--- src/rtl/word_stream_transmitter.sv ---
// Word stream transmitter: queues {word, nbytes} requests and feeds the selected
// bytes of each word to a byte UART through a start/done handshake.
module word_stream_transmitter #(
    parameter int NB_DATA    = 32,
    parameter int NB_BYTE    = 8,
    parameter int FIFO_DEPTH = 4,
    parameter int MSB_FIRST  = 1,
    localparam int NBYTES_MAX = NB_DATA / NB_BYTE,
    localparam int NB_CNT     = $clog2(NBYTES_MAX) + 1
) (
    input  logic               i_clock,
    input  logic               i_reset,
    input  logic [NB_DATA-1:0] i_tx_data,
    input  logic [NB_CNT-1:0]  i_tx_nbytes,
    input  logic               i_tx_push,
    input  logic               i_tx_done,
    output logic [NB_BYTE-1:0] o_tx_data,
    output logic               o_tx_start,
    output logic               o_tx_done_word,
    output logic               o_push_err,
    output logic               o_full,
    output logic               o_empty,
    output logic               o_busy
);

    localparam int PTR_W = $clog2(FIFO_DEPTH);
    localparam int OCC_W = PTR_W + 1;

    typedef enum logic [1:0] {IDLE, START, WAIT} state_t;
    state_t state, next_state;

    logic [NB_DATA-1:0] fifo_data   [FIFO_DEPTH];
    logic [NB_CNT-1:0]  fifo_nbytes [FIFO_DEPTH];
    logic [PTR_W-1:0]   wr_ptr, rd_ptr;
    logic [OCC_W-1:0]   count;
    logic [NB_DATA-1:0] shift_reg, head_aligned;
    logic [NB_CNT-1:0]  remaining, push_nbytes;
    logic               push_ok, push_bad, pop, byte_done, word_done;

    assign o_full      = (count == OCC_W'(FIFO_DEPTH));
    assign o_empty     = (count == '0);
    assign o_busy      = (state != IDLE);
    assign push_ok     = i_tx_push && !o_full && (i_tx_nbytes != '0);
    assign push_bad    = i_tx_push && !push_ok;
    assign pop         = (state == IDLE) && !o_empty;
    assign push_nbytes = (i_tx_nbytes > NB_CNT'(NBYTES_MAX)) ? NB_CNT'(NBYTES_MAX) : i_tx_nbytes;
    assign byte_done   = (state == WAIT) && i_tx_done;
    assign word_done   = byte_done && (remaining == NB_CNT'(1));

    // MSB-first words are pre-shifted so the first selected byte sits at the top
    always_comb begin
        head_aligned = fifo_data[rd_ptr];
        if (MSB_FIRST != 0)
            head_aligned = fifo_data[rd_ptr] << (NB_BYTE * (NBYTES_MAX - int'(fifo_nbytes[rd_ptr])));
    end

    assign o_tx_data = (MSB_FIRST != 0) ? shift_reg[NB_DATA-1 -: NB_BYTE] : shift_reg[NB_BYTE-1:0];

    always_ff @(posedge i_clock) begin
        if (!i_reset && push_ok) begin
            fifo_data[wr_ptr]   <= i_tx_data;
            fifo_nbytes[wr_ptr] <= push_nbytes;
        end
    end

    always_ff @(posedge i_clock) begin
        if (i_reset) begin
            wr_ptr     <= '0;
            rd_ptr     <= '0;
            count      <= '0;
            o_push_err <= 1'b0;
        end else begin
            if (push_ok)
                wr_ptr <= wr_ptr + 1'b1;
            if (pop)
                rd_ptr <= rd_ptr + 1'b1;
            case ({push_ok, pop})
                2'b10:   count <= count + 1'b1;
                2'b01:   count <= count - 1'b1;
                default: count <= count;
            endcase
            o_push_err <= push_bad;
        end
    end

    always_ff @(posedge i_clock) begin
        if (i_reset)
            state <= IDLE;
        else
            state <= next_state;
    end

    always_comb begin
        next_state = state;
        o_tx_start = 1'b0;
        case (state)
            IDLE: begin
                if (!o_empty)
                    next_state = START;
            end
            START: begin
                o_tx_start = 1'b1;
                next_state = WAIT;
            end
            WAIT: begin
                if (i_tx_done)
                    next_state = (remaining == NB_CNT'(1)) ? IDLE : START;
            end
            default: next_state = IDLE;
        endcase
    end

    // The last byte is never shifted out, so the final byte stays visible until IDLE
    always_ff @(posedge i_clock) begin
        if (i_reset) begin
            shift_reg      <= '0;
            remaining      <= '0;
            o_tx_done_word <= 1'b0;
        end else begin
            o_tx_done_word <= word_done;
            if (pop) begin
                shift_reg <= head_aligned;
                remaining <= fifo_nbytes[rd_ptr];
            end else if (byte_done && !word_done) begin
                shift_reg <= (MSB_FIRST != 0) ? (shift_reg << NB_BYTE) : (shift_reg >> NB_BYTE);
                remaining <= remaining - 1'b1;
            end
        end
    end

endmodule

--- config.mk ---
export PLATFORM = ihp-sg13g2
export DESIGN_NAME = word_stream_transmitter
export DESIGN_NICKNAME = d
export VERILOG_FILES = /design/src/rtl/word_stream_transmitter.sv
export SDC_FILE = /design/constraint.sdc
export NUM_CORES = 1
export LEC_CHECK = 0
export ABC_AREA = 1
export BUFFER_PORTS_ARGS = -buffer_cell sg13g2_buf_4
export CAP_MARGIN = 25
export CORE_UTILIZATION = 35
export DETAILED_ROUTE_END_ITERATION = 7
export MAX_ROUTING_LAYER = Metal4
export PLACE_DENSITY = 0.65
export SKIP_LAST_GASP = 1
export SLEW_MARGIN = 20
export SYNTH_ARGS = -nofsm -noshare
export SYNTH_HDL_FRONTEND = slang
export SYNTH_SLANG_ARGS = --single-unit
export TNS_END_PERCENT = 10
--- constraint.sdc ---
create_clock -name i_clock -period 1.3 [get_ports i_clock]
set_input_delay 0.26 -clock i_clock [delete_from_list [all_inputs] [get_ports i_clock]]
set_output_delay 0.26 -clock i_clock [all_outputs]
set_load 0.02 [all_outputs]
Word level (Yosys, flattened, before mapping)
Memories as Yosys holds them, arrays and structs flattened. A register that Yosys moved wholly into a read port is not among the register bits.
Index checks and enable logic that the tools add are counted.
{ "word_totals": {"out_inout_bits": 14, "ramBits": 140, "reg_bits": 46, "memories": 2} }
{ "classes": {"n_reduce_logical": 20, "add_sub_neg": 6, "eq_ne": 8, "mux": 17, "shifts": 1, "magnitude_cmp": 1} }
{ "mem_list": {"columns": ["name", "depth", "width", "read_ports", "rd_ports_with_merged_regs", "wr", "line_no", "rtl"], "rows": [
  ["fifo_data", 4, 32, 1, 1, 1, "32", "logic [NB_DATA-1:0] fifo_data [FIFO_DEPTH];"],
  ["fifo_nbytes", 4, 3, 1, 1, 1, "33", "logic [NB_CNT-1:0] fifo_nbytes [FIFO_DEPTH];"]
]} }
{ "ops": {"columns": ["op", "n"], "rows": [
  ["$mux W32", 2],
  ["$shl A32 B32 Y32", 1],
  ["$mux W2", 6],
  ["$mux W3", 3],
  ["$logic_and A1 B1 Y1", 8],
  ["$pmux W2 S3", 1],
  ["$pmux W3 S2", 1],
  ["$reduce_bool A2 Y1", 3],
  ["$sub A3 B1 Y3 const B", 2],
  ["$logic_not A1 Y1", 5],
  ["$add A2 B1 Y2 const B", 2],
  ["$eq A2 B1 Y1 const B", 2],
  ["$eq A2 B2 Y1 const B", 2],
  ["$mux W1", 4],
  ["$ne A2 B2 Y1 const B", 2],
  ["$sub A3 B3 Y4 const A", 1],
  ["$add A3 B1 Y3 const B", 1],
  ["$eq A3 B1 Y1 const B", 1],
  ["$eq A3 B3 Y1 const B", 1],
  ["$gt A3 B3 Y1 const B", 1],
  ["$logic_not A3 Y1", 1],
  ["$reduce_bool A3 Y1", 1],
  ["$logic_not A2 Y1", 1],
  ["$reduce_and A2 Y1", 1]
]} }

Longest topological paths before layout
Gate-level depths: netlist of run 1.
{ "depth": {"word_depth": 7, "ltp_mapped": 15, "ltp_nobuf": 13} }

Worst setup path after synthesis of run 1
No wires, ideal clock.
{ "synth_timing": {"kind": "register to register", "start": "register (tool-made name)", "end": "register shift_reg[5]", "period_less_slack_ns": 1.301, "path_stages_with_launch": 15, "required_time_ns": 1.175, "setup_slack_ns": -0.001, "t_arrival_ns": 1.176, "setup_ns": 0.125, "path_buffers": 3, "cell_sequence": "dfrbpq_1 -> buf_16 -> inv_16 -> nand2_2 -> nand3_1 -> nand2_2 -> buf_8 -> nor2_2 -> nor2_2 -> inv_4 -> nand2_2 -> nor2_2 -> buf_8 -> nand3_1 -> a21oi_2"} }
{ "synth_lines": {"columns": ["item", "line_no", "rtl"], "rows": [
  ["end signal: assignment", "122", "shift_reg <= head_aligned;"],
  ["end signal: assignment", "125", "shift_reg <= (MSB_FIRST != 0) ? (shift_reg << NB_BYTE) : (shift_reg >> NB_BYTE);"],
  ["end: declaration", "36", "logic [NB_DATA-1:0] shift_reg, head_aligned;"]
]} }

==> results.json, run 1 <==
{
  "worst_setup_path_start_kind": "register",
  "worstSetupEndpointType": "register",
  "syn_inst": 1118,
  "ir_drop_mv": 35.7,
  "area_delta_synth_final_pct": 31.9,
  "relSlewSlack_pct": 90.1,
  "drive_above_1_share_pct": 17.4,
  "dieWidth_um": 256,
  "finClkSkew_ns": 0.0199,
  "yosys-top-cells-count": "nand2_1, dfrbpq_1, o21ai_1, a21oi_1, inv_1",
  "cp_max_fo": 8,
  "min_path_type": "in2reg",
  "cap_violations": 0,
  "core_sq_um": 48400,
  "grt_usage_pct": 9.84,
  "htreeDepth": 5,
  "ys_ff_latch": 188,
  "yosysSeqAreaShare_pct": 53.7,
  "grt_pass1_vias": 8766,
  "layout_setup_ws_ns": -0.0951,
  "firstDrtPassIters": 4,
  "gp_congestion": 0.578,
  "synth.top_cell.area_share_pct": 53.7,
  "portBuffers": 52,
  "fillCellCount": 2840,
  "wl_mm": 35.3,
  "finalCritPeriodShare_pct": 107,
  "clock_sink_count": 188,
  "drc": 0,
  "crit_arrival_ns": 1.65,
  "tightest_slew_ns": 0.247,
  "clk_pin_slew_ns": 0.03,
  "required_ns": 1.56,
  "period_needed_ns": 1.40,
  "ant_nets": 0,
  "dp_slack_ns": -0.135,
  "rsz0062_at_grt": "true",
  "drt_iter0_markers": 381,
  "r2r_setup_slack_ns": -0.1,
  "hold_end": "wr_ptr[0]",
  "setup_violations": 30,
  "worstSkewPairLatency_ns": 0.39,
  "grt_pass1_wl_mm": 55.4,
  "hold_viol_final": 0,
  "ios": 53,
  "dieArea_sq_um": 65700,
  "violations": "max-fanout violations, negative setup slack",
  "grt_overflow": 0,
  "viasPerCell": 5.37,
  "power_density_nw_per_um2": 1030,
  "drv_slew": 0,
  "die_y_um": 256,
  "netlist-cell-type-count": 29,
  "stdcell_area_sq_um": 22600,
  "drv_fanout": 1,
  "numCtsBuffers": 49,
  "min_from": "i_reset",
  "clock.fmax_mhz": 717,
  "place_area_sq_um": 20700,
  "yosys_most_used_dff": "dfrbpq_1",
  "fin_nets": 1585,
  "avgSynthCellArea_sq_um": 15.3,
  "dp_hpwl_mm": 27.5,
  "path_class": "reg2reg",
  "status": "finished with violations",
  "reg2reg_to": "shift_reg[0]",
  "cts_tree": "built",
  "hold_depth": 2,
  "yosysTopAreaCell": "dfrbpq_1",
  "initial_utilization_pct": 35.4,
  "clockBufferDepth": 3,
  "p_leak_nw": 1760,
  "netlist_top_cells_area": "dfrbpq_1, nand2_1, o21ai_1",
  "rows": 58,
  "synth_most_common_cell": "nand2_1",
  "yosysWarnings": 1,
  "num_vias": 8311,
  "cts_root_buf": "buf_8",
  "largest_reg_flops": 128,
  "wire_per_inst_um": 22.8,
  "ff2ff_path_depth": 15,
  "antennaDiodeCount": 0,
  "grt_antenna_before_repair": 0,
  "synth_area_sq_um": 17200,
  "grt_start_max_net_pins": 17,
  "nWellTaps": 0
}
[metal layers]
layer,vias to the layer above,routed length [um],track usage (%),part of all wire [%]
Metal5,-,0,-,0
Metal4,0,554,0,1.6
Metal3,106,16700,12.4,47
Metal2,3694,18000,16.4,51
Metal1,4511,-,-,-
[critical path, stage by stage, from the launching register on]
cell and delay [ns]:
dfrbpq_2 0.20, buf_8 0.09, inv_16 0.03, nand2_2 0.03, nor2b_2 0.11, nor2_2 0.08, buf_1 0.09, nor2_2 0.06
nor2_2 0.06, inv_4 0.03, nand2_2 0.07, nor2_2 0.09, buf_1 0.10, buf_8 0.08, nand2_1 0.07, a21oi_1 0.07
[worst max path at each step]
stage / endpoint / depth (start not counted)
after floorplan: shift_reg[5] / 13
after global placement: shift_reg[25] / 13
after detailed placement: shift_reg[25] / 13
after CTS: shift_reg[6] / 14
after global routing: shift_reg[6] / 14
final: shift_reg[0] / 15
[cells in the final DEF, fill, tap and decap left out, types with 11 or more instances in the layout]
cell type	n
a21oi_1	108
a22oi_1	21
buf_1	115
buf_16	17
buf_2	37
buf_4	87
buf_8	69
dfrbpq_1	185
inv_1	70
mux2_1	11
nand2_1	269
nand2_2	23
nand2b_1	12
nand3_1	38
nor2_1	35
nor2_2	13
nor2b_1	14
nor3_1	11
o21ai_1	188
tiehi	188
[kinds of logic (layout without fill, tap and decap cells)]
| group | Yosys count | in the layout | synth area share, % |
|---|---|---|---|
| other cells | 1 | 188 | 0.0423 |
| buf+inv | 157 | 401 | 7.36 |
| flops | 188 | 188 | 53.7 |
| simple gates | 434 | 434 | 20.0 |
| mux | 11 | 11 | 1.16 |
| compound gates | 327 | 327 | 17.7 |
[report_power, final]
part,switching [mW],internal [mW]
logic,4.19,3.23
clock network,1.83,3.67
registers,0.552,9.86
total,6.57,16.8
[stage by stage]
step	hold slack, ns	power [mW]	instances	util [%]	TNS, ns
floorplan	0.266	14.5	1305	-	0
global placement	0.277	17.1	1472	42.7	-1.83
detailed placement	0.280	17.2	1472	42.7	-3.08
CTS	0.0216	23.0	1533	46.3	-1.10
global route	0.0175	24.6	1549	46.8	-3.61
finish	0.0402	23.3	1549	46.8	-1.52
[layout make-up]
type	instances	area [sq um]	share of cell area, %
Clock inverter	4	21.8	0.0962
Sequential cell	188	9220	40.7
Inverter	72	437	1.93
Timing Repair Buffer	275	3320	14.7
Tie cell	188	1360	6.03
Clock buffer	50	1510	6.68
Multi-Input combinational cell	772	6760	29.9
[timing repair]
action,in CTS,in global routing
gates resized for setup,25,21
hold endpoints to repair,0,0
pin swaps,17,8
setup buffers,7,16
hold buffers,0,0
setup endpoints to repair,34,168
No activity file was read; power rests on OpenSTA's default activity.
==> run 2: changes to the inputs <==
--- a/config.mk
+++ b/config.mk
@@ -5,7 +5,7 @@
 export SDC_FILE = /design/constraint.sdc
 export NUM_CORES = 1
 export LEC_CHECK = 0
-export ABC_AREA = 1
+export ABC_AREA = 0
 export BUFFER_PORTS_ARGS = -buffer_cell sg13g2_buf_4
 export CAP_MARGIN = 25
 export CORE_UTILIZATION = 35
==> results.json, run 2 <==
{
  "numCtsBuffers": 49,
  "syn_inst": 686,
  "ir_drop_mv": 20.7,
  "ios": 53,
  "cap_violations": 0,
  "fin_nets": 1117,
  "netlist-cell-type-count": 36,
  "initial_utilization_pct": 35.5,
  "worst_setup_path_start_kind": "register",
  "layout_setup_ws_ns": -0.104,
  "clk_pin_slew_ns": 0.03,
  "gp_congestion": 0.591,
  "hold_ws_ns": 0.0624,
  "drv_fanout": 1,
  "clock_sink_count": 188,
  "largest_reg_flops": 128,
  "worstSetupEndpointType": "register",
  "switching_share_pct": 22.3,
  "num_vias": 6126,
  "p_int_mw": 16.8,
  "ys_ff_latch": 188,
  "yosysWarnings": 1,
  "dieArea_sq_um": 64000,
  "cts_tree": "built",
  "path_class": "reg2reg",
  "wire_per_inst_um": 28.5,
  "wl_mm": 30.8,
  "drc": 0,
  "synthMuxAreaShare_pct": 24.3,
  "multiInputGateArea_sq_um": 6370,
  "grt_start_max_net_pins": 17,
  "yosys_most_used_dff": "dfrbpq_1",
  "rsz0062_at_grt": "true",
  "violations": "max-fanout violations, negative setup slack",
  "crit_arrival_ns": 1.65,
  "synth-simple-area-share_pct": 6.44,
  "period_needed_ns": 1.40,
  "nWellTaps": 0,
  "grt_pass1_vias": 6784,
  "cp_max_fo": 5,
  "yosysTopAreaCell": "dfrbpq_1",
  "power.switching_mw": 4.82,
  "drive_above_1_share_pct": 18.1,
  "clockPowerShare_pct": 25.2,
  "portBuffers": 52,
  "min_path_type": "in2reg",
  "seqCellArea_sq_um": 9220,
  "htreeDepth": 5,
  "yosysSeqAreaShare_pct": 55.4,
  "setup_violations": 40,
  "rows": 57,
  "area_delta_synth_final_pct": 28.8,
  "clock.fmax_mhz": 712,
  "synth-compound-area-share_pct": 6.98,
  "firstDrtPassIters": 4,
  "hold_viol_final": 0,
  "status": "finished with violations",
  "netlist_top_cells_area": "dfrbpq_1, mux2_1, mux4_1",
  "finClkSkew_ns": 0.00798,
  "clockBufferDepth": 3,
  "core_sq_um": 46800,
  "yosys-top-cells-count": "dfrbpq_1, mux2_1, o21ai_1, mux4_1, nor2_1",
  "fillCellCount": 2634,
  "synth_area_sq_um": 16600,
  "viasPerCell": 5.67,
  "ff2ff_path_depth": 7,
  "p_comb_share_pct": 24.9,
  "grt_overflow": 0,
  "hold_depth": 2,
  "synth_most_common_cell": "dfrbpq_1",
  "p_leak_nw": 1750,
  "power_frac_seq_pct": 49.9,
  "synth.top_cell.area_share_pct": 55.4,
  "ant_nets": 0,
  "final_common_cell": "tiehi",
  "die_y_um": 253,
  "avgSynthCellArea_sq_um": 24.2,
  "synth_comb_area_leader": "multiplexers",
  "power_mw": 21.6,
  "antennaDiodeCount": 0,
  "power_density_nw_per_um2": 1010,
  "r2r_setup_slack_ns": -0.10,
  "tightest_slew_ns": 0.273,
  "drt_iter0_markers": 300,
  "dp_hpwl_mm": 23.7,
  "final_cell_mix": "tiehi, dfrbpq_1, mux2_1",
  "drv_slew": 0,
  "grt_usage_pct": 8.94,
  "cts_root_buf": "buf_8",
  "utilization_pct": 45.7,
  "dieWidth_um": 253,
  "tns_ns": -1.34,
  "grt_antenna_before_repair": 0,
  "yosys.area_share.xor_xnor_pct": 0.524,
  "finalCritPeriodShare_pct": 108,
  "relSlewSlack_pct": 89.1,
  "worstSkewPairLatency_ns": 0.37,
  "required_ns": 1.54,
  "grt_pass1_wl_mm": 47.5
}
==> run 2: cell type report <==
type                            instances  share of cell area [%]
Inverter                               20                   0.508
Multi-Input combinational cell        413                    29.7
Clock inverter                          4                   0.102
Tie cell                              188                    6.37
Sequential cell                       188                    43.0
Clock buffer                           49                    7.02
Timing Repair Buffer                  218                    13.2
==> run 2: routing by layer <==
| layer | global-route usage, % | wire length (um) |
|---|---|---|
| Metal5 | - | 0 |
| Metal2 | 15.0 | 15800 |
| Metal4 | 0 | 453 |
| Metal3 | 11.2 | 14500 |
==> run 2: worst max-delay path: stages (launching register included) <==
cell	delay [ns]
dfrbpq_2	0.22
buf_8	0.09
mux4_1	0.28
nor2b_2	0.12
and2_2	0.12
buf_1	0.08
a221oi_1	0.26
o21ai_1	0.11
==> run 2: timing repair <==
item / CTS / global route
gates cloned: 0 / 0
pin swaps: 7 / 11
endpoints found under the setup margin: 100 / 174
hold buffers: 0 / 0
setup buffers: 13 / 7
gates resized for setup: 11 / 11
==> run 2: power groups by stage <==
stage / Sequential, mW / Combinational (mW) / Clock (mW)
after detailed placement: 10.9 / 5.21 / 0
after global placement: 10.8 / 5.18 / 0
final: 10.8 / 5.36 / 5.44
after CTS: 10.8 / 5.32 / 5.51
after global routing: 10.9 / 5.85 / 5.76
after floorplan: 10.6 / 3.67 / 0
==> run 2: cell families after synthesis <==
kind of cell | after synthesis
flip-flops | 188
buffers and inverters | 84
AO/OA/AOI/OAI | 110
AND/OR/NAND/NOR | 114
other | 1
XOR/XNOR | 6
multiplexers | 183
==> run 2: per-stage QoR <==
step,setup WS [ns],instances,cell area [sq um]
after floorplan,0.0171,873,18000
after global placement,-0.120,1007,19600
after detailed placement,-0.145,1007,19600
after CTS,-0.0716,1073,21300
after global routing,-0.164,1080,21400
final,-0.104,1080,21400
==> run 2: path summary, 6_finish.rpt <==
path,startpoint,end
max,register,shift_reg[29]
min,i_reset,wr_ptr[1]
max reg2reg,register,shift_reg[29]
min reg2reg,fifo_nbytes[2][0],fifo_nbytes[2][0]
